This design was run with modified .lib files in place of the original ASAP7 PDK's. Gate delays, capacitances and power were changed (see the excerpt below), so these are not the results of the original ASAP7. The PDK's .lef, .gds and wire RC files are unchanged.

<file path="config.mk">
export PLATFORM = asap7
export DESIGN_NAME = divisor_frecuencia
export DESIGN_NICKNAME = d
export VERILOG_FILES = /design/src/rtl/divisor_frecuencia_pkg.sv /design/src/rtl/divisor_contador.sv /design/src/rtl/divisor_frecuencia.sv
export SDC_FILE = /design/constraint.sdc
export NUM_CORES = 1
export LEC_CHECK = 0
export ABC_CLOCK_PERIOD_IN_PS = 210
export BC_NLDM_LIB_FILES = /design/modified/asap7sc7p5t_AO_RVT_FF_nldm_211120.lib /design/modified/asap7sc7p5t_INVBUF_RVT_FF_nldm_220122.lib /design/modified/asap7sc7p5t_OA_RVT_FF_nldm_211120.lib /design/modified/asap7sc7p5t_SIMPLE_RVT_FF_nldm_211120.lib /design/modified/asap7sc7p5t_SEQ_RVT_FF_nldm_220123.lib
export BUFFER_PORTS_ARGS = -buffer_cell BUFx4_ASAP7_75t_R
export CELL_PAD_IN_SITES_DETAIL_PLACEMENT = 2
export CELL_PAD_IN_SITES_GLOBAL_PLACEMENT = 2
export CORE_AREA = 1 1 8.8 8.3
export CORNER = BC
export DETAILED_ROUTE_END_ITERATION = 10
export DIE_AREA = 0 0 9.8 9.3
export GPL_TIMING_DRIVEN = 0
export PLACE_DENSITY = 0.87
export SETUP_SLACK_MARGIN = 50.0
export SLEW_MARGIN = 20
export SYNTH_ARGS = -nofsm -noshare
export SYNTH_HDL_FRONTEND = slang
export SYNTH_HIERARCHICAL = 1
export SYNTH_MINIMUM_KEEP_SIZE = 0
export SYNTH_SLANG_ARGS = --single-unit
</file>
<file path="constraint.sdc">
# times in ps, capacitances in fF
create_clock -name clk -period 210 [get_ports clk]
set_input_delay 63 -clock clk [delete_from_list [all_inputs] [get_ports clk]]
set_output_delay 63 -clock clk [all_outputs]
set_load 2 [all_outputs]
</file>
<file path="src/rtl/divisor_frecuencia_pkg.sv">
// Shared constants for the programmable clock divider: default counter width
// and the setting that holds the divider stopped.
package divisor_frecuencia_pkg;

   localparam int DIV_W    = 11;
   localparam int DIV_STOP = 0;

endpackage : divisor_frecuencia_pkg

</file>
<file path="src/rtl/divisor_contador.sv">
// Half-period cycle counter: counts up to lim-1, then wraps and raises tc for
// one cycle. Held at zero while the limit is the stopped setting.
module divisor_contador
   import divisor_frecuencia_pkg::*;
#(
   parameter int WIDTH = DIV_W
) (
   input  logic             clk_i,
   input  logic             rst_i,
   input  logic [WIDTH-1:0] lim_i,
   output logic             tc_o
);

   logic [WIDTH-1:0] cnt_q;
   logic [WIDTH-1:0] cnt_d;
   logic             stopped;

   assign stopped = (lim_i == WIDTH'(DIV_STOP));

   // >= rather than == so a limit lowered below the running count wraps on the
   // next edge instead of counting all the way around 2^WIDTH.
   assign tc_o = !stopped && (cnt_q >= (lim_i - WIDTH'(1)));

   always_comb begin
      cnt_d = cnt_q + WIDTH'(1);
      if (stopped || tc_o) begin
         cnt_d = '0;
      end
   end

   always_ff @(posedge clk_i or posedge rst_i) begin
      if (rst_i) begin
         cnt_q <= '0;
      end else begin
         cnt_q <= cnt_d;
      end
   end

endmodule : divisor_contador

</file>
<file path="src/rtl/divisor_frecuencia.sv">
// Programmable 50% duty clock divider: clk_out toggles every `donde` clk
// cycles; donde=0 parks clk_out low.
module divisor_frecuencia
   import divisor_frecuencia_pkg::*;
#(
   parameter int WIDTH = DIV_W
) (
   input  logic             clk,
   input  logic             reset,
   input  logic [WIDTH-1:0] donde,
   output logic             clk_out
);

   logic [WIDTH-1:0] lim_q;
   logic [WIDTH-1:0] lim_d;
   logic             clk_out_q;
   logic             clk_out_d;
   logic             stopped;
   logic             tc;

   // The limit is registered so donde never reaches clk_out combinationally;
   // a new setting therefore acts one cycle after it is applied.
   assign lim_d   = donde;
   assign stopped = (lim_q == WIDTH'(DIV_STOP));

   divisor_contador #(
      .WIDTH (WIDTH)
   ) u_contador (
      .clk_i (clk),
      .rst_i (reset),
      .lim_i (lim_q),
      .tc_o  (tc)
   );

   always_comb begin
      clk_out_d = clk_out_q ^ tc;
      if (stopped) begin
         clk_out_d = 1'b0;
      end
   end

   always_ff @(posedge clk or posedge reset) begin
      if (reset) begin
         lim_q     <= '0;
         clk_out_q <= 1'b0;
      end else begin
         lim_q     <= lim_d;
         clk_out_q <= clk_out_d;
      end
   end

   assign clk_out = clk_out_q;

endmodule : divisor_frecuencia

</file>
<file path="asap7_excerpts/config.mk">
# From asap7/config.mk (excerpt)
# A value set with ?= is a default, which the design's own settings replace.
export DONT_USE_CELLS          = *x1p*_ASAP7* *xp*_ASAP7*
export DONT_USE_CELLS          += SDF* ICG*
export MIN_ROUTING_LAYER       ?= M2
export MIN_CLK_ROUTING_LAYER   ?= M4
export MAX_ROUTING_LAYER       ?= M7
</file>
<file path="asap7_excerpts/tech.lef">
# From asap7/lef/asap7_tech_1x_201209.lef (excerpt)
LAYER M1
  TYPE ROUTING ;
  DIRECTION VERTICAL ;
  PITCH 0.036 ;
  WIDTH 0.018 ;
END M1
LAYER M2
  TYPE ROUTING ;
  DIRECTION HORIZONTAL ;
  WIDTH 0.018 ;
  PITCH 0.045 0.036 ;
END M2
LAYER M3
  TYPE ROUTING ;
  DIRECTION VERTICAL ;
  PITCH 0.036 ;
  WIDTH 0.018 ;
END M3
LAYER M4
  TYPE ROUTING ;
  DIRECTION HORIZONTAL ;
  PITCH 0.048 ;
  WIDTH 0.024 ;
END M4
LAYER M5
  TYPE ROUTING ;
  DIRECTION VERTICAL ;
  PITCH 0.048 ;
  WIDTH 0.024 ;
END M5
LAYER M6
  TYPE ROUTING ;
  DIRECTION HORIZONTAL ;
  PITCH 0.064 ;
  WIDTH 0.032 ;
END M6
LAYER M7
  TYPE ROUTING ;
  DIRECTION VERTICAL ;
  PITCH 0.064 ;
  WIDTH 0.032 ;
  TYPE ROUTING ;
  DIRECTION VERTICAL ;
END M7
# From asap7/lef/asap7sc7p5t_28_R_1x_220121a.lef (excerpt)
SITE asap7sc7p5t
  CLASS CORE ;
  SIZE 0.054 BY 0.270 ;
END asap7sc7p5t
</file>
<file path="asap7_excerpts/setRC.tcl">
# From asap7/setRC.tcl (excerpt)
# Resistance in kohm and capacitance in fF, per um of wire. Final timing uses extracted values instead.
set_layer_rc -layer M2 -resistance 4.62311E-02 -capacitance 1.84542E-01
set_layer_rc -layer M3 -resistance 3.63251E-02 -capacitance 1.53955E-01
set_layer_rc -layer M4 -resistance 2.03083E-02 -capacitance 1.89434E-01
set_layer_rc -layer M5 -resistance 1.93005E-02 -capacitance 1.71593E-01
set_layer_rc -layer M6 -resistance 1.18619E-02 -capacitance 1.76146E-01
set_layer_rc -layer M7 -resistance 1.25311E-02 -capacitance 1.47030E-01
set_wire_rc -signal -resistance 3.23151E-02 -capacitance 1.73323E-01
set_wire_rc -clock -resistance 5.13971E-02 -capacitance 1.44549E-01
</file>
<file path="asap7_excerpts/modified/cells.lib">
/* modified .lib (not the original values) */
/* Excerpt of the modified library that the flow read. It holds, for a selection of cell families,
   the type with the most total area after synthesis of the first run. It also covers part of the
   worst setup path after layout of the first run. Delay tables are given for some arcs of that
   path, cut to the rows and columns near its slews and loads. Of an arc's conditions, only those
   that set its delay on the path are kept. Further tables are examples, with their first few index
   points only. Units and nominal conditions, the same in each file, are given once. Other cells,
   attributes and tables are omitted. */
/* /design/modified/asap7sc7p5t_AO_RVT_FF_nldm_211120.lib (modified) */
library (asap7sc7p5t_AO_RVT_FF_nldm_211120) {
  delay_model : table_lookup;
  capacitive_load_unit (1,ff);
  leakage_power_unit : "1pW";
  time_unit : "1ps";
  voltage_unit : "1V";
  nom_voltage : 0.77;
  lu_table_template (delay_template_7x7_x1) {
    variable_1 : input_net_transition;
    variable_2 : total_output_net_capacitance;
  }
  cell (AO211x2_ASAP7_75t_R) {
    area : 0.23328;
    pin (Y) {
      direction : output;
      function : "(A1 * A2) + (B) + (C)";
      timing () {
        related_pin : "A2";
        timing_sense : positive_unate;
        timing_type : combinational;
        cell_fall (delay_template_7x7_x1) {
          index_1 ("5, 10, 20");
          index_2 ("1.44, 2.88");
          values ( \
            "9.10731, 10.4268", \
            "9.66519, 10.9809", \
            "10.5776, 11.8987" \
          );
        }
      }
    }
    pin (A1) {
      direction : input;
      capacitance : 0.969069;
      rise_capacitance : 0.953965;
      fall_capacitance : 0.969069;
    }
    pin (A2) {
      direction : input;
      capacitance : 0.918283;
      rise_capacitance : 0.909562;
      fall_capacitance : 0.918283;
    }
    pin (B) {
      direction : input;
      capacitance : 0.87667;
      rise_capacitance : 0.861814;
      fall_capacitance : 0.87667;
    }
    pin (C) {
      direction : input;
      capacitance : 0.915743;
      rise_capacitance : 0.915743;
      fall_capacitance : 0.913794;
    }
  }
  cell (AO21x1_ASAP7_75t_R) {
    area : 0.08748;
    leakage_power () {
      value : 115.641;
    }
    pin (Y) {
      direction : output;
      function : "(A1 * A2) + (B)";
    }
    pin (A1) {
      direction : input;
      capacitance : 0.601408;
      rise_capacitance : 0.601408;
      fall_capacitance : 0.593249;
    }
    pin (A2) {
      direction : input;
      capacitance : 0.615148;
      rise_capacitance : 0.615148;
      fall_capacitance : 0.614981;
    }
    pin (B) {
      direction : input;
      capacitance : 0.615429;
      rise_capacitance : 0.608013;
      fall_capacitance : 0.615429;
    }
  }
}
/* /design/modified/asap7sc7p5t_INVBUF_RVT_FF_nldm_220122.lib (modified) */
library (asap7sc7p5t_INVBUF_RVT_FF_nldm_211120) {
  lu_table_template (delay_template_7x7_x1) {
    variable_1 : input_net_transition;
    variable_2 : total_output_net_capacitance;
  }
  power_lut_template (power_template_7x7_x1) {
    variable_1 : input_transition_time;
    variable_2 : total_output_net_capacitance;
  }
  cell (BUFx2_ASAP7_75t_R) {
    area : 0.0729;
    leakage_power () {
      value : 121.77;
    }
    pin (Y) {
      direction : output;
      function : "A";
    }
    pin (A) {
      direction : input;
      capacitance : 0.513567;
      rise_capacitance : 0.513567;
      fall_capacitance : 0.513268;
    }
  }
  cell (BUFx6f_ASAP7_75t_R) {
    area : 0.1458;
    pin (Y) {
      direction : output;
      function : "A";
      timing () {
        related_pin : "A";
        timing_sense : positive_unate;
        timing_type : combinational;
        cell_fall (delay_template_7x7_x1) {
          index_1 ("5, 10, 20");
          index_2 ("5.76, 11.52, 23.04");
          values ( \
            "6.51357, 7.85651, 10.2388", \
            "7.34221, 8.69505, 11.0726", \
            "8.8615, 10.1896, 12.5658" \
          );
        }
      }
    }
    pin (A) {
      direction : input;
      capacitance : 1.18651;
      rise_capacitance : 1.18651;
      fall_capacitance : 1.18336;
    }
  }
  cell (INVx1_ASAP7_75t_R) {
    area : 0.04374;
    leakage_power () {
      value : 30.6592;
    }
    pin (Y) {
      direction : output;
      function : "!A";
      timing () {
        related_pin : "A";
        timing_sense : negative_unate;
        timing_type : combinational;
        cell_fall (delay_template_7x7_x1) {
          index_1 ("5, 10, 20, 40");
          index_2 ("0.72, 1.44");
          values ( \
            "2.95694, 4.01864", \
            "3.72357, 5.00013", \
            "4.68808, 6.40093", \
            "5.89114, 8.20052" \
          );
        }
      }
      internal_power () {
        related_pin : "A";
        rise_power (power_template_7x7_x1) {
          index_1 ("5, 10, 20");
          index_2 ("0.72, 1.44");
          values ( \
            "0.201387, 0.20741", \
            "0.193901, 0.197526", \
            "0.196516, 0.197932" \
          );
        }
      }
    }
    pin (A) {
      direction : input;
      capacitance : 0.683716;
      rise_capacitance : 0.683678;
      fall_capacitance : 0.683716;
    }
  }
}
/* /design/modified/asap7sc7p5t_OA_RVT_FF_nldm_211120.lib (modified) */
library (asap7sc7p5t_OA_RVT_FF_nldm_211120) {
  lu_table_template (delay_template_7x7_x1) {
    variable_1 : input_net_transition;
    variable_2 : total_output_net_capacitance;
  }
  cell (OA33x2_ASAP7_75t_R) {
    area : 0.1458;
    pin (Y) {
      direction : output;
      function : "(A1 * B1) + (A1 * B2) + (A1 * B3) + (A2 * B1) + (A2 * B2) + (A2 * B3) + (A3 * B1) + (A3 * B2) + (A3 * B3)";
      timing () {
        related_pin : "B2";
        timing_sense : positive_unate;
        timing_type : combinational;
        when : "(A1 * !A2 * !A3 * !B1 * !B3)";
        cell_fall (delay_template_7x7_x1) {
          index_1 ("5, 10");
          index_2 ("1.44, 2.88, 5.76");
          values ( \
            "17.7485, 20.027, 23.623", \
            "18.4416, 20.7206, 24.3113" \
          );
        }
      }
    }
    pin (A1) {
      direction : input;
      capacitance : 0.723164;
      rise_capacitance : 0.72203;
      fall_capacitance : 0.723164;
    }
    pin (A2) {
      direction : input;
      capacitance : 0.686759;
      rise_capacitance : 0.685177;
      fall_capacitance : 0.686759;
    }
    pin (A3) {
      direction : input;
      capacitance : 0.766927;
      rise_capacitance : 0.766927;
      fall_capacitance : 0.757949;
    }
    pin (B1) {
      direction : input;
      capacitance : 0.766046;
      rise_capacitance : 0.756593;
      fall_capacitance : 0.766046;
    }
    pin (B2) {
      direction : input;
      capacitance : 0.741765;
      rise_capacitance : 0.732234;
      fall_capacitance : 0.741765;
    }
    pin (B3) {
      direction : input;
      capacitance : 0.811105;
      rise_capacitance : 0.811105;
      fall_capacitance : 0.810715;
    }
  }
  cell (OAI21x1_ASAP7_75t_R) {
    area : 0.11664;
    leakage_power () {
      value : 65.018;
    }
    pin (Y) {
      direction : output;
      function : "(!A1 * !A2) + (!B)";
    }
    pin (A1) {
      direction : input;
      capacitance : 1.54901;
      rise_capacitance : 1.54901;
      fall_capacitance : 1.53115;
    }
    pin (A2) {
      direction : input;
      capacitance : 1.34865;
      rise_capacitance : 1.34701;
      fall_capacitance : 1.34865;
    }
    pin (B) {
      direction : input;
      capacitance : 1.72361;
      rise_capacitance : 1.72284;
      fall_capacitance : 1.72361;
    }
  }
}
/* /design/modified/asap7sc7p5t_SIMPLE_RVT_FF_nldm_211120.lib (modified) */
library (asap7sc7p5t_SIMPLE_RVT_FF_nldm_250407) {
  lu_table_template (delay_template_7x7) {
    variable_1 : input_net_transition;
    variable_2 : total_output_net_capacitance;
  }
  power_lut_template (power_template_7x7) {
    variable_1 : input_transition_time;
    variable_2 : total_output_net_capacitance;
  }
  cell (AND2x4_ASAP7_75t_R) {
    area : 0.1458;
    pin (Y) {
      direction : output;
      function : "(A * B)";
      timing () {
        related_pin : "B";
        timing_sense : positive_unate;
        timing_type : combinational;
        cell_fall (delay_template_7x7) {
          index_1 ("5, 10");
          index_2 ("2.88, 5.76, 11.52");
          values ( \
            "12.2028, 14.2238, 17.6799", \
            "13.7038, 15.7214, 19.1833" \
          );
        }
      }
    }
    pin (A) {
      direction : input;
      capacitance : 1.11701;
      rise_capacitance : 1.11701;
      fall_capacitance : 1.09462;
    }
    pin (B) {
      direction : input;
      capacitance : 1.07643;
      rise_capacitance : 1.07452;
      fall_capacitance : 1.07643;
    }
  }
  cell (AND3x2_ASAP7_75t_R) {
    area : 0.10206;
    cell_leakage_power : 127.321;
    leakage_power () {
      value : 127.321;
    }
    pin (Y) {
      direction : output;
      function : "(A * B * C)";
    }
    pin (A) {
      direction : input;
      capacitance : 0.647585;
      rise_capacitance : 0.646732;
      fall_capacitance : 0.647585;
    }
    pin (B) {
      direction : input;
      capacitance : 0.606212;
      rise_capacitance : 0.606212;
      fall_capacitance : 0.595337;
    }
    pin (C) {
      direction : input;
      capacitance : 0.639063;
      rise_capacitance : 0.639063;
      fall_capacitance : 0.627339;
    }
  }
  cell (MAJx2_ASAP7_75t_R) {
    area : 0.13122;
    cell_leakage_power : 193.279;
    leakage_power () {
      value : 193.279;
    }
    pin (Y) {
      direction : output;
      function : "(A * B) + (A * C) + (B * C)";
      timing () {
        related_pin : "C";
        timing_sense : positive_unate;
        timing_type : combinational;
        when : "(!A * B)";
        cell_fall (delay_template_7x7) {
          index_1 ("5, 10");
          index_2 ("1.44, 2.88, 5.76");
          values ( \
            "13.6351, 15.4167, 18.354", \
            "14.5829, 16.3628, 19.3042" \
          );
        }
      }
    }
    pin (A) {
      direction : input;
      capacitance : 0.772304;
      rise_capacitance : 0.772304;
      fall_capacitance : 0.771946;
    }
    pin (B) {
      direction : input;
      capacitance : 1.46332;
      rise_capacitance : 1.45039;
      fall_capacitance : 1.46332;
    }
    pin (C) {
      direction : input;
      capacitance : 1.26016;
      rise_capacitance : 1.25718;
      fall_capacitance : 1.26016;
    }
  }
  cell (NAND2x1_ASAP7_75t_R) {
    area : 0.08748;
    cell_leakage_power : 84.7064;
    leakage_power () {
      value : 84.7064;
    }
    pin (Y) {
      direction : output;
      function : "(!A) + (!B)";
      timing () {
        related_pin : "A";
        timing_sense : negative_unate;
        timing_type : combinational;
        cell_rise (delay_template_7x7) {
          index_1 ("5, 10, 20");
          index_2 ("0.72, 1.44, 2.88");
          values ( \
            "3.79992, 4.78103, 6.68816", \
            "4.60305, 5.59002, 7.51013", \
            "6.02421, 7.19854, 9.19436" \
          );
        }
      }
    }
    pin (A) {
      direction : input;
      capacitance : 1.03582;
      rise_capacitance : 1.03582;
      fall_capacitance : 1.0035;
    }
    pin (B) {
      direction : input;
      capacitance : 1.03733;
      rise_capacitance : 1.03578;
      fall_capacitance : 1.03733;
    }
  }
  cell (NOR2x1_ASAP7_75t_R) {
    area : 0.08748;
    cell_leakage_power : 31.1936;
    leakage_power () {
      value : 31.1936;
    }
    pin (Y) {
      direction : output;
      function : "(!A * !B)";
      timing () {
        related_pin : "B";
        timing_sense : negative_unate;
        timing_type : combinational;
        cell_rise (delay_template_7x7) {
          index_1 ("5, 10");
          index_2 ("0.72, 1.44");
          values ( \
            "2.98652, 3.96769", \
            "3.67537, 4.71505" \
          );
        }
      }
    }
    pin (A) {
      direction : input;
      capacitance : 0.947813;
      rise_capacitance : 0.915893;
      fall_capacitance : 0.947813;
    }
    pin (B) {
      direction : input;
      capacitance : 0.960645;
      rise_capacitance : 0.960645;
      fall_capacitance : 0.95894;
    }
  }
  cell (OR3x1_ASAP7_75t_R) {
    area : 0.08748;
    cell_leakage_power : 50.9647;
    leakage_power () {
      value : 50.9647;
    }
    pin (Y) {
      direction : output;
      function : "(A) + (B) + (C)";
    }
    pin (A) {
      direction : input;
      capacitance : 0.627547;
      rise_capacitance : 0.627547;
      fall_capacitance : 0.626368;
    }
    pin (B) {
      direction : input;
      capacitance : 0.58866;
      rise_capacitance : 0.577402;
      fall_capacitance : 0.58866;
    }
    pin (C) {
      direction : input;
      capacitance : 0.620417;
      rise_capacitance : 0.607836;
      fall_capacitance : 0.620417;
    }
  }
  cell (OR4x2_ASAP7_75t_R) {
    area : 0.11664;
    pin (Y) {
      direction : output;
      function : "(A) + (B) + (C) + (D)";
      timing () {
        related_pin : "D";
        timing_sense : positive_unate;
        timing_type : combinational;
        cell_fall (delay_template_7x7) {
          index_1 ("5, 10");
          index_2 ("2.88, 5.76");
          values ( \
            "18.1392, 20.8664", \
            "18.5584, 21.2833" \
          );
        }
      }
    }
    pin (A) {
      direction : input;
      capacitance : 0.630675;
      rise_capacitance : 0.630675;
      fall_capacitance : 0.629573;
    }
    pin (B) {
      direction : input;
      capacitance : 0.589411;
      rise_capacitance : 0.578182;
      fall_capacitance : 0.589411;
    }
    pin (C) {
      direction : input;
      capacitance : 0.587216;
      rise_capacitance : 0.575508;
      fall_capacitance : 0.587216;
    }
    pin (D) {
      direction : input;
      capacitance : 0.604526;
      rise_capacitance : 0.591372;
      fall_capacitance : 0.604526;
    }
  }
  cell (TIEHIx1_ASAP7_75t_R) {
    area : 0.04374;
    cell_leakage_power : 0.683228;
    leakage_power () {
      value : 0.683228;
    }
    pin (H) {
      direction : output;
      function : "1";
    }
  }
  cell (XNOR2x2_ASAP7_75t_R) {
    area : 0.16038;
    cell_leakage_power : 223.829;
    leakage_power () {
      value : 223.829;
    }
    pin (Y) {
      direction : output;
      function : "(A * B) + (!A * !B)";
      internal_power () {
        related_pin : "B";
        rise_power (power_template_7x7) {
          index_1 ("5, 10");
          index_2 ("1.44, 2.88, 5.76");
          values ( \
            "1.26845, 1.28847, 1.30545", \
            "1.25633, 1.27515, 1.29318" \
          );
        }
      }
    }
    pin (A) {
      direction : input;
      capacitance : 1.24458;
      rise_capacitance : 1.2372;
      fall_capacitance : 1.24458;
    }
    pin (B) {
      direction : input;
      capacitance : 1.16649;
      rise_capacitance : 1.16649;
      fall_capacitance : 1.05595;
    }
  }
  cell (XOR2x2_ASAP7_75t_R) {
    area : 0.16038;
    pin (Y) {
      direction : output;
      function : "(A * !B) + (!A * B)";
      timing () {
        related_pin : "A";
        timing_sense : negative_unate;
        timing_type : combinational;
        when : "B";
        cell_fall (delay_template_7x7) {
          index_1 ("5, 10");
          index_2 ("1.44, 2.88");
          values ( \
            "14.3577, 15.9695", \
            "15.3805, 16.9961" \
          );
        }
      }
    }
    pin (A) {
      direction : input;
      capacitance : 1.1452;
      rise_capacitance : 1.05653;
      fall_capacitance : 1.1452;
    }
    pin (B) {
      direction : input;
      capacitance : 1.244;
      rise_capacitance : 1.244;
      fall_capacitance : 1.23648;
    }
  }
}
/* /design/modified/asap7sc7p5t_SEQ_RVT_FF_nldm_220123.lib (modified) */
library (asap7sc7p5t_SEQ_RVT_FF_nldm_220123) {
  lu_table_template (delay_template_7x7) {
    variable_1 : input_net_transition;
    variable_2 : total_output_net_capacitance;
  }
  power_lut_template (passive_power_template_7x1) {
    variable_1 : input_transition_time;
  }
  cell (DFFASRHQNx1_ASAP7_75t_R) {
    area : 0.37908;
    leakage_power () {
      value : 198.298;
    }
    pin (QN) {
      direction : output;
      function : "IQN";
      timing () {
        related_pin : "CLK";
        timing_sense : non_unate;
        timing_type : rising_edge;
        cell_rise (delay_template_7x7) {
          index_1 ("10, 20, 40");
          index_2 ("1.44, 2.88, 5.76");
          values ( \
            "32.3408, 36.8317, 44.2822", \
            "34.4261, 38.9166, 46.3695", \
            "37.4496, 41.9414, 49.3937" \
          );
        }
      }
    }
    pin (CLK) {
      direction : input;
      capacitance : 0.457868;
      rise_capacitance : 0.457868;
      fall_capacitance : 0.457692;
      internal_power () {
        when : "(!D * !RESETN * !SETN * !QN)";
        rise_power (passive_power_template_7x1) {
          index_1 ("5, 10, 20");
          values ( \
            "0.377985, 0.372516, 0.367218" \
          );
        }
      }
    }
    pin (D) {
      direction : input;
      capacitance : 0.56732;
      rise_capacitance : 0.56732;
      fall_capacitance : 0.564665;
    }
    pin (RESETN) {
      direction : input;
      capacitance : 0.730647;
      rise_capacitance : 0.730647;
      fall_capacitance : 0.728276;
    }
    pin (SETN) {
      direction : input;
      capacitance : 1.05966;
      rise_capacitance : 1.05752;
      fall_capacitance : 1.05966;
    }
    ff (IQN,IQNN) {
      clear : "!SETN";
      clocked_on : "CLK";
      next_state : "!D";
      preset : "!RESETN";
    }
  }
}
</file>
(results with the modified .lib)
; Yosys cells after proc, flatten, opt, wreduce, memory -nomap -nowiden
; Index checks and enable logic that the tools add are counted.
[totals]
word_cells = 13
output_inout_bits = 1
register_bits = 23
[classes]
bitwise_logic = 1
muxes = 2
order_cmp = 1
addsub = 2
reduce_logical = 4
[ops]
columns = operator, count
row1 = "11-bit by 1-bit adder with 11-bit output, second input constant", 1
row2 = 11-bit >= comparator, 1
row3 = 11-bit logical NOT, 1
row4 = 11-bit 2-to-1 mux, 1
row5 = "11-bit by 1-bit subtractor with 11-bit output, second input constant", 1
row6 = 1-bit logical AND, 1
row7 = 1-bit logical NOT, 1
row8 = 1-bit logical OR, 1
row9 = 1-bit 2-to-1 mux, 1
row10 = 1-bit XOR, 1

; Logic depth before layout (Yosys ltp)
; Gate-level depths: netlist of the first run.
[logic_depth]
word_depth = 5
ltp_mapped = 13
depth_no_buf = 11

; Hierarchy
; Netlist of the first run, hierarchy kept.
[modules_own_cells]
columns = module, seq_area_each_um2, area_each_um2, cells_per_inst, n_inst
row1 = divisor_contador, 4.170, 15.499, 118, 1
row2 = divisor_frecuencia, 4.549, 5.730, 31, 1

; Least setup slack after synthesis of the first run
; No wires, ideal clock.
[synth_timing]
path_type = register to register
from = register lim_q[1]
to = register clk_out_q (netlist: clk_out)
t_arrival_ps = 171.7
path_buffers = 2
required_ps = 198.9
synth_period_minus_slack_ps = 182.8
slack_ps = 27.2
path_stages_with_launch = 14
cell_sequence = DFFASRHQNx1 > INVx1 > BUFx6f > OR4x2 > OR3x2 > AO211x2 > AO221x2 > AND2x4 > MAJx2 > OA33x2 > BUFx6f > NOR2x1 > XOR2x2 > NOR2x1
[synth_via]
elab_chain_cells = 5
word_cells_on_any_way = 7
classes_between = add/sub: 1 / order compare: 1 / mux: 1 / bitwise: 1 / reduce/logical: 3
[synth_lines]
columns = element, line_no
row1 = from (decl), divisor_frecuencia.sv:14  ; logic [WIDTH-1:0] lim_q;
row2 = from (signal assigned), divisor_frecuencia.sv:47  ; lim_q <= lim_d;
row3 = 11-bit by 1-bit subtractor with 11-bit output or 11-bit logical NOT (tied branches), "divisor_contador.sv:22, divisor_contador.sv:18"
row4 = 11-bit >= comparator or 1-bit logical NOT (tied branches), divisor_contador.sv:22  ; assign tc_o = !stopped && (cnt_q >= (lim_i - WIDTH'(1)));
row5 = 1-bit logical AND *, divisor_contador.sv:22
row6 = via tc, divisor_frecuencia.sv:19  ; logic tc;
row7 = 1-bit XOR *, divisor_frecuencia.sv:36  ; clk_out_d = clk_out_q ^ tc;
row8 = 1-bit 2-to-1 mux *, divisor_frecuencia.sv:37  ; if (stopped) begin
row9 = via clk_out_d, divisor_frecuencia.sv:17  ; logic clk_out_d;
row10 = to (signal assigned), divisor_frecuencia.sv:48  ; clk_out_q <= clk_out_d;
row11 = to (decl), divisor_frecuencia.sv:16  ; logic clk_out_q;
; The timed path passes the listed nets; every way through them passes the cells marked *.

; Final worst setup path of the first run
[layout_timing]
from = register lim_q[2]
to = register clk_out_q (netlist: clk_out)
; The elaborated chain is that of the path after synthesis.

; Use of the excerpt's cells after synthesis of the first run
[synth_cells_by_type]
columns = cell_type, count, area_um2
row1 = DFFASRHQNx1, 23, 8.719
row2 = XNOR2x2, 6, 0.962
row3 = XOR2x2, 6, 0.962
row4 = INVx1, 21, 0.919
row5 = OAI21x1, 6, 0.700
row6 = OR3x1, 8, 0.700
row7 = AND3x2, 6, 0.612
row8 = NAND2x1, 7, 0.612
row9 = AO21x1, 5, 0.437
row10 = BUFx2, 6, 0.437
row11 = BUFx6f, 3, 0.437
row12 = NOR2x1, 5, 0.437
row13 = AO211x2, 1, 0.233
row14 = AND2x4, 1, 0.146
row15 = OA33x2, 1, 0.146
row16 = MAJx2, 1, 0.131
row17 = OR4x2, 1, 0.117
row18 = TIEHIx1, 2, 0.087
row19 = types not in the excerpt (19), 40, 4.432
row20 = all cells, 149, 21.228

; Worst setup path after layout of the first run, arc by arc
; Loads are pin plus wire capacitance. Wire resistance can move a delay away from a plain table lookup.
[layout_path_start]
path_type = register to register
launch_clk_at_ps = 16.9
[layout_arcs]
columns = cell_type, pins, edges, input_wire_delay_ps, input_transition_ps, load_fF, arc_delay_ps
row1 = DFFASRHQNx1, CLK to QN, rise to rise, 0.0, 13.6, 1.44, 33.1
row2 = INVx1, A to Y, rise to fall, 0.1, 14.1, 0.72, 4.1
row3 = BUFx3, A to Y, fall to fall, 0.1, 4.6, 5.94, 7.9
row4 = OR4x2, D to Y, fall to fall, 0.3, 6.8, 3.26, 18.5
row5 = OR3x2, A to Y, fall to fall, 0.4, 9.3, 3.39, 14.2
row6 = AO211x2, A2 to Y, fall to fall, 0.4, 8.3, 0.59, 8.7
row7 = AO221x2, A2 to Y, fall to fall, 0.0, 2.9, 2.06, 14.0
row8 = AND2x4, B to Y, fall to fall, 0.2, 6.5, 1.40, 11.6
row9 = MAJx2, C to Y, fall to fall, 0.1, 4.9, 0.80, 12.8
row10 = OA33x2, B2 to Y, fall to fall, 0.1, 5.4, 1.99, 18.6
row11 = BUFx6f, A to Y, fall to fall, 0.2, 9.5, 7.27, 7.4
row12 = NOR2x2, B to Y, fall to rise, 0.6, 5.3, 1.14, 2.9
row13 = XOR2x2, A to Y, rise to fall, 0.1, 3.8, 1.02, 13.6
row14 = NOR2x1, B to Y, fall to rise, 0.1, 5.6, 0.99, 3.4
[layout_capture]
t_arrival_ps = 190.5
required_ps = 217.7
slack_ps = 27.2

(results with the modified .lib)
==> flow_summary_export.csv, run 1 <==
group,metric,value,unit
placed_design,place_congestion,0.524,
power,power,728,uW
sta,finalSetupTns,0,ps
clock_tree,cts.sinks,23,
power,cellLeakagePower,0.0199,uW
routing,vias_per_cell,5.95,
sta,drv_slew,0,
routing,via_count,1517,
logic_synthesis,synth.avg_cell_area,0.142,sq um
grt,grt_remaining_overflow,0,
grt,grt.busiest_layer,"M3",
clock_tree,cts.path.max_buffers,2,
floorplanning,die_height,9.30,um
power,p_per_area,26400,nW/um^2
sta,slew_headroom,0.857,
sta,rsz0062_at_grt,"true",
job,maxCapViolCount,0,
logic_synthesis,synth_cell_types,37,
critical_path,crit_path_cell_trace,"INVx1, BUFx3, OR4x2, OR3x2, AO211x2, AO221x2, AND2x4, MAJx2, OA33x2, BUFx6f, NOR2x2, XOR2x2, NOR2x1",
min_path,hold_path_class,"reg -> reg",
routing,drt_iter0_markers,28,
logic_synthesis,synthMostInstantiatedCell,"DFFASRHQNx1",
floorplanning,start_util,0.392,
critical_path,cp.arrival,190,ps
routing,firstDrtPassIters,2,
critical_path,start_kind,"register",
grt,grt_use_m3,0.142,
layout,nNetsFinal,217,
logic_synthesis,synth_area_leaders,"DFFASRHQNx1 41%, XNOR2x2 4.5%, XOR2x2 4.5%, INVx1 4.3%, OAI21x1 3.3%",
sta,setup_viol,0,
critical_path,end_kind,"register",
placed_design,place_inst,235,
layout,area_growth,29.9,%
placed_design,port_buffers,13,
floorplanning,core.rowCount,26,
sta,fin_worst_skew,2.76,ps
logic_synthesis,synthTopCellsByCount,"23 x DFFASRHQNx1, 21 x INVx1, 8 x OR3x1",
logic_synthesis,yosys_most_used_dff,"DFFASRHQNx1",
clock_tree,clk_pin_slew,15,ps
clock_tree,ctsHoldBuffers,0,
grt,grt_use_total,0.0641,
logic_synthesis,syn_area,21.2,sq um
clock_tree,numCtsBuffers,3,
clock_tree,root_buffer,"BUFx2",
layout,final_util,0.509,
sta,fin_crit,183,ps
critical_path,crit_slowest_cell,"DFFASRHQNx1",
clock_tree,worst_skew_pair.late_latency,18,ps
grt,grt.m4_usage,0.0176,
floorplanning,io_pins,14,
logic_synthesis,synth_top_area_frac,0.411,
clock_tree,htree_num_levels,1,
clock_tree,tritoncts,"done",
floorplanning,dieArea,91.1,sq um
critical_path,critical_path_required,218,ps
critical_path,path_max_fanout,6,
sta,hold_violations,0,
routing,drcViolationCount,0,
routing,wirelength,480,um
sta,worst_pin_slew,45.6,ps
grt,gr-usage-m2,0.134,
logic_synthesis,synth.yosys.warnings,33,
logic_synthesis,synth_seq_cells,23,
layout,layoutNonFillerInstCount,255,
layout,drive_gt1_frac,0.468,
grt,grt_max_degree,14,
sta,fmax,5470,MHz
grt,grt_pass1_wl,754,um
floorplanning,core_area,54.2,sq um
logic_synthesis,async_flop_share,1.00,
grt,grt_pass1_vias,1565,
sta,holdWs,42.0,ps
layout,fillers,352,
logic_synthesis,synth_seq_area_share,0.411,
layout,antenna_cells,0,
power,ir_drop,5.20,mV
sta,finalCritPeriodShare,0.870,
routing,wire_per_inst,1.88,um
critical_path,critPathKind,"reg -> reg",
placed_design,dp.final_hpwl,340,um
routing,ant_nets,0,
critical_path,slowest_delay,33,ps
outcome,status,"complete, no violations",
logic_synthesis,syn_inst,149,
logic_synthesis,yosysTopAreaCell,"DFFASRHQNx1",
floorplanning,die_x,9.80,um
[registers in the layout, indices dropped and copies added (netlist names)]
signal / cells
u_contador/cnt_q: 11
lim_q: 11
clk_out: 1
[repair_timing]
action	in CTS	in global routing
endpoints found under the setup margin	12	12
setup buffers	12	4
gates resized for setup	1	6
gates cloned	0	0
pin swaps	5	5
[area by class of cell]
class,instances,area [sq um],area share
multi-input combinational,93,11.3,0.409
sequential,23,8.72,0.316
timing repair buffer,29,2.90,0.105
tap,52,1.52,0.0550
tie,23,1.01,0.0365
buffer,10,0.962,0.0349
inverter,21,0.919,0.0333
clock buffer,3,0.219,0.00793
clock inverter,1,0.0583,0.00212
[kinds of logic (layout without fill, tap and decap cells)]
kind of cell | Yosys count | in the layout | share of synthesized area
adders and majority gates | 1 | 1 | 0.00618
DFF | 23 | 23 | 0.411
AOI/OAI and AO/OA | 27 | 27 | 0.154
other | 2 | 23 | 0.00412
and+or+nand+nor | 52 | 52 | 0.238
xor gates and xnor gates | 13 | 13 | 0.0989
buffers and inverters | 31 | 64 | 0.0886
[per-stage QoR]
step                setup WS [ps]  instance area [sq um]
finish                       27.2                   27.6
CTS                          26.9                   26.6
floorplan                    29.9                   22.2
global placement             21.1                   25.0
detailed placement           21.2                   25.0
global route                 22.2                   27.6
[report_power, final]
group | switching, uW | internal, uW | leakage [uW]
Combinational | 121 | 280 | 0.0169
Sequential | 40.9 | 214 | 0.00276
Clock | 50.3 | 22.3 | 0.000213
Total | 212 | 516 | 0.0199
[worst paths after layout]
path,to,from,slack (ps),depth (start not counted)
hold / removal,clk_out,clk_out,42,2
hold reg to reg,clk_out,clk_out,42,2
setup reg to reg,clk_out,lim_q[2],27,13
setup / recovery,clk_out,lim_q[2],27,13
min in group asynchronous,lim_q[7],reset,52,2
max in group asynchronous,u_contador/cnt_q[6],reset,147,2
[routing by layer]
layer | vias up | routed length (um)
M1 | 584 | -
M7 | - | 0
M5 | 0 | 6
M3 | 48 | 258
M2 | 880 | 195
M4 | 5 | 21
M6 | 0 | 0
[cells in the final DEF (no fill, tap or decap), types with 3 or more instances in the layout]
cell type,n
AND3x1,3
AND3x4,6
AND4x1,3
AND4x2,5
AO21x1,5
BUFx2,9
BUFx3,14
BUFx4,13
BUFx6f,6
DFFASRHQNx1,23
INVx1,21
NAND2x1,7
NOR2x1,3
OA21x2,6
OAI21x1,6
OR2x2,7
OR3x1,8
TIEHIx1,23
XNOR2x2,6
XOR2x2,6
[critical path, delay by kind of cell (launching register included)]
kind	cells	cell delay, ps
AO/OA/AOI/OAI	3	41
XOR/XNOR	1	14
buffers and inverters	3	19
adder cells (fa/ha/maj)	1	13
AND/OR/NAND/NOR	5	50
flip-flops	1	33
No activity file was read; power rests on OpenSTA's default activity.
==> run 2: changes to the inputs <==
--- a/config.mk
+++ b/config.mk
@@ -5,7 +5,7 @@
 export SDC_FILE = /design/constraint.sdc
 export NUM_CORES = 1
 export LEC_CHECK = 0
-export ABC_CLOCK_PERIOD_IN_PS = 210
+export ABC_CLOCK_PERIOD_IN_PS = 170
 export BC_NLDM_LIB_FILES = /design/modified/asap7sc7p5t_AO_RVT_FF_nldm_211120.lib /design/modified/asap7sc7p5t_INVBUF_RVT_FF_nldm_220122.lib /design/modified/asap7sc7p5t_OA_RVT_FF_nldm_211120.lib /design/modified/asap7sc7p5t_SIMPLE_RVT_FF_nldm_211120.lib /design/modified/asap7sc7p5t_SEQ_RVT_FF_nldm_220123.lib
 export BUFFER_PORTS_ARGS = -buffer_cell BUFx4_ASAP7_75t_R
 export CELL_PAD_IN_SITES_DETAIL_PLACEMENT = 2
==> constraint.sdc (replaced) <==
# times in ps, capacitances in fF
create_clock -name clk -period 170 [get_ports clk]
set_input_delay 51 -clock clk [delete_from_list [all_inputs] [get_ports clk]]
set_output_delay 51 -clock clk [all_outputs]
set_load 2 [all_outputs]
(results with the modified .lib)
==> run 2 against run 1 <==
  * The flow now finishes with violations (negative setup slack)
  * Clock power rose by 25%
  * Hold slack worse by 12 ps
  * Register-to-register slack got worse by 41 ps
  * First-iteration DRC count increased by 14%
  * Global-route usage is the same
  * Via count is 0.92% higher
  * Cell area grew 0.32%
  * Critical path type unchanged
  * Largest power group unchanged
==> flow_summary_export.csv, run 2 (synthesis results as in run 1) <==
group,metric,value,unit
layout,layoutNonFillerInstCount,256,
placed_design,dp.final_hpwl,340,um
sta,fin_ws,-13.9,ps
floorplanning,core.rowCount,26,
grt,grt_max_degree,14,
routing,drt_iter0_markers,32,
outcome,violations,"negative setup slack",
clock_tree,cts.sinks,23,
critical_path,critPathBufInv,3,
sta,worst_pin_slew,44.5,ps
routing,vias_per_cell,5.98,
floorplanning,io_pins,14,
routing,wire_per_inst,1.93,um
clock_tree,cts.path.max_buffers,2,
critical_path,critical_path_required,178,ps
floorplanning,die_height,9.30,um
grt,grt_use_total,0.0641,
critical_path,path_max_fanout,6,
floorplanning,start_util,0.392,
critical_path,cp.depth,13,
critical_path,start_kind,"register",
critical_path,r2r_setup_slack,-14,ps
grt,grt_remaining_overflow,0,
placed_design,place_inst,235,
floorplanning,core_area,54.2,sq um
sta,hold_violations,0,
job,maxCapViolCount,0,
sta,finalCritPeriodShare,1.08,
layout,layout_common_cells,"23 x DFFASRHQNx1, 23 x TIEHIx1, 21 x INVx1, 15 x BUFx3, 13 x BUFx4",
critical_path,end_kind,"register",
sta,rsz0062_at_grt,"true",
clock_tree,clk_pin_slew,16,ps
placed_design,place_congestion,0.524,
clock_tree,ctsHoldBuffers,0,
grt,grt_pass1_wl,754,um
layout,area_growth,30.3,%
placed_design,post-place-ws,-18.8,ps
critical_path,startpoint,"lim_q[0]",
clock_tree,numCtsBuffers,3,
floorplanning,die_x,9.80,um
clock_tree,htree_num_levels,1,
critical_path,critPathKind,"reg -> reg",
routing,ant_nets,0,
layout,multi_input_area,11.3,sq um
outcome,status,"finished, violations left",
layout,antenna_cells,0,
sta,slew_headroom,0.861,
critical_path,critPathCapture,"clk_out",
grt,grt_pass1_vias,1565,
sta,finalSetupTns,-103,ps
layout,fillers,351,
critical_path,slowest_delay,34,ps
power,p_per_area,32800,nW/um^2
layout,drive_gt1_frac,0.471,
layout,regArea,8.72,sq um
sta,fin_crit,184,ps
sta,drv_slew,0,
critical_path,r2r-start,"lim_q[0]",
routing,wirelength,495,um
critical_path,crit_path_cell_trace,"INVx1, BUFx6f, OR4x2, OR3x2, AO211x2, AO221x2, AND2x4, MAJx2, OA33x2, BUFx6f, NOR2x2, XOR2x2, NOR2x1",
critical_path,path_common_cell,"BUFx6f",
critical_path,critPathTopFamily,"simple AND/OR/NAND/NOR gates",
sta,fmax,5440,MHz
layout,nNetsFinal,218,
critical_path,reg2reg_depth,13,
critical_path,r2r_end,"clk_out",
routing,via_count,1531,
min_path,hold_path_class,"in -> reg",
power,cellLeakagePower,0.0200,uW
clock_tree,worst_skew_pair.late_latency,18,ps
power,ir_drop,6.49,mV
routing,drcViolationCount,0,
placed_design,port_buffers,13,
floorplanning,dieArea,91.1,sq um
clock_tree,tritoncts,"done",
routing,firstDrtPassIters,4,
critical_path,cp.arrival,192,ps
sta,fin_worst_skew,2.62,ps
critical_path,crit_slowest_cell,"DFFASRHQNx1",
sta,setup_viol,12,
clock_tree,root_buffer,"BUFx2",
[run 2: changes by cell type in the layout (fill, tap and decap cells not counted), sizes merged]
cell / change
BUF: +1
[run 2: power by group]
group	total [uW]	internal, uW	switching (uW)
Clock	90.4	27.5	62.9
Combinational	503	350	153
Sequential	314	264	50.1
Total	908	642	266
[run 2: how the worst min path moves through the flow]
stage	cells after the start	from	slack [ps]	end
2_1_floorplan	2	clk_out	39	clk_out
3_3_place_gp	2	clk_out	40	clk_out
3_5_place_dp	2	clk_out	42	clk_out
4_1_cts	1	donde[7]	31	lim_q[7]
5_1_grt	1	donde[7]	30	lim_q[7]
6_report	1	donde[7]	30	lim_q[7]
[run 2: metal layers]
| metal | track usage | wire length [um] | share of wire |
|---|---|---|---|
| M3 | 0.142 | 263 | 0.53 |
| M7 | 0 | 0 | 0 |
| M6 | 0 | 0 | 0 |
| M2 | 0.134 | 203 | 0.41 |
| M4 | 0.0176 | 21 | 0.042 |
| M5 | 0.0140 | 6 | 0.012 |
[run 2: through the flow]
step / power [uW] / util / area (sq um) / hold slack, ps
final: 908 / 0.510 / 27.7 / 30.2
after global routing: 928 / 0.510 / 27.7 / 29.5
after CTS: 837 / 0.491 / 26.6 / 31.2
after detailed placement: 741 / 0.462 / 25.0 / 41.8
after global placement: 732 / 0.462 / 25.0 / 40.1
after floorplan: 693 / - / 22.2 / 38.6
[run 2: final cells by class]
type / instances / area share
timing repair buffer: 30 / 0.108
tap: 52 / 0.0548
clock buffer: 3 / 0.00791
clock inverter: 1 / 0.00211
multi-input combinational: 93 / 0.407
tie: 23 / 0.0364
buffer: 10 / 0.0348
inverter: 21 / 0.0332
sequential: 23 / 0.315
[run 2: worst register-to-register path: stages, from the launching register on]
cell and delay [ps]:
DFFASRHQNx1 34, INVx1 6, BUFx6f 7, OR4x2 18
OR3x2 15, AO211x2 9, AO221x2 14, AND2x4 12
MAJx2 13, OA33x2 19, BUFx6f 8, NOR2x2 3
XOR2x2 14, NOR2x1 3
[run 2: what timing repair did]
action | in CTS | in global routing
setup buffers | 12 | 5
setup endpoints to repair | 12 | 13
gates resized for setup | 1 | 6
pin swaps | 5 | 5
==> run 3: changes to the inputs <==
--- a/config.mk
+++ b/config.mk
@@ -5,19 +5,19 @@
 export SDC_FILE = /design/constraint.sdc
 export NUM_CORES = 1
 export LEC_CHECK = 0
+export ABC_AREA = 1
 export ABC_CLOCK_PERIOD_IN_PS = 170
 export BC_NLDM_LIB_FILES = /design/modified/asap7sc7p5t_AO_RVT_FF_nldm_211120.lib /design/modified/asap7sc7p5t_INVBUF_RVT_FF_nldm_220122.lib /design/modified/asap7sc7p5t_OA_RVT_FF_nldm_211120.lib /design/modified/asap7sc7p5t_SIMPLE_RVT_FF_nldm_211120.lib /design/modified/asap7sc7p5t_SEQ_RVT_FF_nldm_220123.lib
 export BUFFER_PORTS_ARGS = -buffer_cell BUFx4_ASAP7_75t_R
 export CELL_PAD_IN_SITES_DETAIL_PLACEMENT = 2
 export CELL_PAD_IN_SITES_GLOBAL_PLACEMENT = 2
-export CORE_AREA = 1 1 8.8 8.3
+export CORE_AREA = 1 1 9.7 9
 export CORNER = BC
 export DETAILED_ROUTE_END_ITERATION = 10
-export DIE_AREA = 0 0 9.8 9.3
-export GPL_TIMING_DRIVEN = 0
-export PLACE_DENSITY = 0.87
+export DIE_AREA = 0 0 10.7 10
+export PLACE_DENSITY = 0.88
 export SETUP_SLACK_MARGIN = 50.0
-export SLEW_MARGIN = 20
+export SLEW_MARGIN = 40
 export SYNTH_ARGS = -nofsm -noshare
 export SYNTH_HDL_FRONTEND = slang
 export SYNTH_HIERARCHICAL = 1
(results with the modified .lib)
==> run 3 against run 2 <==
  * The run now ends clean
  * Fmax increased by 25%
  * Critical endpoint is now u_contador/cnt_q[0]
  * Via count is 27% higher
  * Sequential cell count unchanged
  * Wire length increased by 57%
  * Combinational power about the same
  * Highest routed layer unchanged
  * Non-clock buffer count rose by 3
==> flow_summary_export.csv, run 3 <==
group,metric,value,unit
outcome,status,"complete, no violations",
clock_tree,numCtsBuffers,3,
layout,fillers,438,
routing,vias_per_cell,6.01,
floorplanning,start_util,0.385,
logic_synthesis,synth_seq_area_share,0.335,
placed_design,dp.final_hpwl,385,um
power,p_per_area,27100,nW/um^2
routing,wirelength,779,um
critical_path,start_kind,"register",
floorplanning,core_area,67.7,sq um
routing,firstDrtPassIters,4,
critical_path,reg2reg_depth,13,
routing,drcViolationCount,0,
grt,grt_pass1_wl,1.04,mm
routing,ant_nets,0,
layout,multi_input_area,15.8,sq um
critical_path,cp.arrival,154,ps
placed_design,place_congestion,0.507,
clock_tree,tritoncts,"done",
floorplanning,io_pins,14,
clock_tree,htree_num_levels,1,
critical_path,r2r-start,"lim_q[6]",
grt,grt_remaining_overflow,0,
sta,worst_pin_slew,52.7,ps
floorplanning,die_x,10.7,um
grt,grt_use_total,0.0803,
sta,fin_ws,23.2,ps
logic_synthesis,async_flop_share,1.00,
logic_synthesis,syn_inst,201,
sta,fin_crit,147,ps
clock_tree,root_buffer,"BUFx2",
logic_synthesis,yosys_most_used_dff,"DFFASRHQNx1",
logic_synthesis,synthTopCellsByCount,"41 x NAND2x1, 39 x NOR2x1, 34 x INVx1",
critical_path,critPathCapture,"u_contador/cnt_q[0]",
clock_tree,cts.path.max_buffers,2,
logic_synthesis,syn_area,26.1,sq um
logic_synthesis,synth_cell_types,22,
layout,regArea,8.72,sq um
power,cellLeakagePower,0.0208,uW
critical_path,critPathKind,"reg -> reg",
logic_synthesis,yosysTopAreaCell,"DFFASRHQNx1",
clock_tree,clk_pin_slew,15,ps
layout,area_growth,27.9,%
power,power,904,uW
critical_path,r2r_setup_slack,23,ps
grt,grt_max_degree,13,
logic_synthesis,synth.yosys.warnings,33,
logic_synthesis,synth_area_leaders,"DFFASRHQNx1 33%, NAND2x1 14%, NOR2x1 13%, NAND3x1 9.8%, INVx1 5.7%",
grt,grt_pass1_vias,1828,
layout,nNetsFinal,280,
critical_path,r2r_end,"u_contador/cnt_q[0]",
critical_path,critical_path_required,177,ps
sta,fin_worst_skew,2.13,ps
placed_design,port_buffers,13,
logic_synthesis,synthMostInstantiatedCell,"NAND2x1",
clock_tree,cts.sinks,23,
critical_path,path_max_fanout,11,
floorplanning,dieArea,107,sq um
sta,fmax,6810,MHz
sta,slew_headroom,0.835,
logic_synthesis,synth_top_area_frac,0.335,
logic_synthesis,synth.avg_cell_area,0.130,sq um
logic_synthesis,synth_seq_cells,23,
layout,final_common_cell,"NAND2x1",
sta,finalSetupTns,0,ps
placed_design,post-place-ws,21.8,ps
layout,layout_common_cells,"39 x NAND2x1, 38 x NOR2x1, 28 x INVx1, 28 x BUFx3",
sta,rsz0062_at_grt,"true",
sta,drv_slew,0,
sta,finalCritPeriodShare,0.863,
routing,wire_per_inst,2.40,um
sta,hold_violations,0,
floorplanning,die_height,10,um
routing,drt_iter0_markers,12,
min_path,hold_path_class,"in -> reg",
power,ir_drop,3.99,mV
sta,setup_viol,0,
layout,antenna_cells,0,
layout,drive_gt1_frac,0.308,
clock_tree,worst_skew_pair.late_latency,18,ps
floorplanning,core.rowCount,29,
clock_tree,ctsHoldBuffers,0,
job,maxCapViolCount,0,
routing,via_count,1947,
critical_path,startpoint,"lim_q[6]",
critical_path,end_kind,"register",
## run 3: cell types whose count changed after synthesis, moves of 7 or more
cell	delta
AOI21x1	+9
INVx1	+13
NAND2x1	+34
NAND3x1	+16
NOR2x1	+34
NOR2x2	+7
OR3x1	-8
## run 3: how the worst min path moves through the flow
stage / startpoint / end / slack, ps / depth (start not counted)
CTS: donde[1] / lim_q[1] / 31 / 1
detailed placement: lim_q[5] / clk_out / 36 / 5
finish: donde[2] / lim_q[2] / 31 / 1
floorplan: lim_q[9] / clk_out / 34 / 5
global placement: lim_q[9] / clk_out / 36 / 5
global route: donde[1] / lim_q[1] / 30 / 1
## run 3: kinds of logic after synthesis
family | count (synthesis) | synth area share
xor gates and xnor gates | 11 | 0.0683
and+or+nand+nor | 112 | 0.454
DFF | 23 | 0.335
other | 2 | 0.00336
buffers and inverters | 39 | 0.0778
AOI/OAI and AO/OA | 14 | 0.0616
## run 3: final cells by class
type                    count  area share
inverters                  36      0.0525
repair buffers             43       0.122
multi-input cells         137       0.474
tie cells                  23      0.0302
flip-flops and latches     23       0.262
well taps                  58      0.0508
clock buffers               4     0.00875
## run 3: critical path, cell delays in order (launching register included)
cell and delay, ps:
DFFASRHQNx1 40, INVx4 8, NOR2x1 4, NAND2x1 5, NOR2x2 9, NAND2x2 7, INVx3 4, NOR3x1 6
NOR2x1 6, INVx1 5, NOR2x1 4, AOI21x1 7, NAND3x1 17, NOR2x1 6
## run 3: per-layer routing
metal	part of all wire	routed length, um	global-route usage
M4	0.076	59	0.0124
M3	0.53	413	0.176
M5	0.017	13	0.0191
M2	0.37	292	0.178
M7	0	0	0
M6	0	0	0
## run 3: repair_timing
action                                  4_1_cts  5_1_grt
resized for setup                             8        3
pin swaps                                     8       11
setup buffers                                22        8
endpoints found under the setup margin       13       12
## run 3: report_power, final
| part | internal (uW) | total, uW | switching, uW |
|---|---|---|---|
| registers | 264 | 308 | 44.4 |
| clock network | 32.9 | 95.8 | 62.9 |
| logic | 255 | 500 | 245 |
## run 3: stage by stage
stage / std cells / hold WS [ps] / util / area, sq um
2_1_floorplan: 222 / 34.0 / - / 27.0
3_3_place_gp: 290 / 35.6 / 0.438 / 29.6
3_5_place_dp: 290 / 36.3 / 0.438 / 29.6
4_1_cts: 316 / 31.3 / 0.478 / 32.4
5_1_grt: 324 / 29.7 / 0.492 / 33.3
6_report: 324 / 30.7 / 0.492 / 33.3
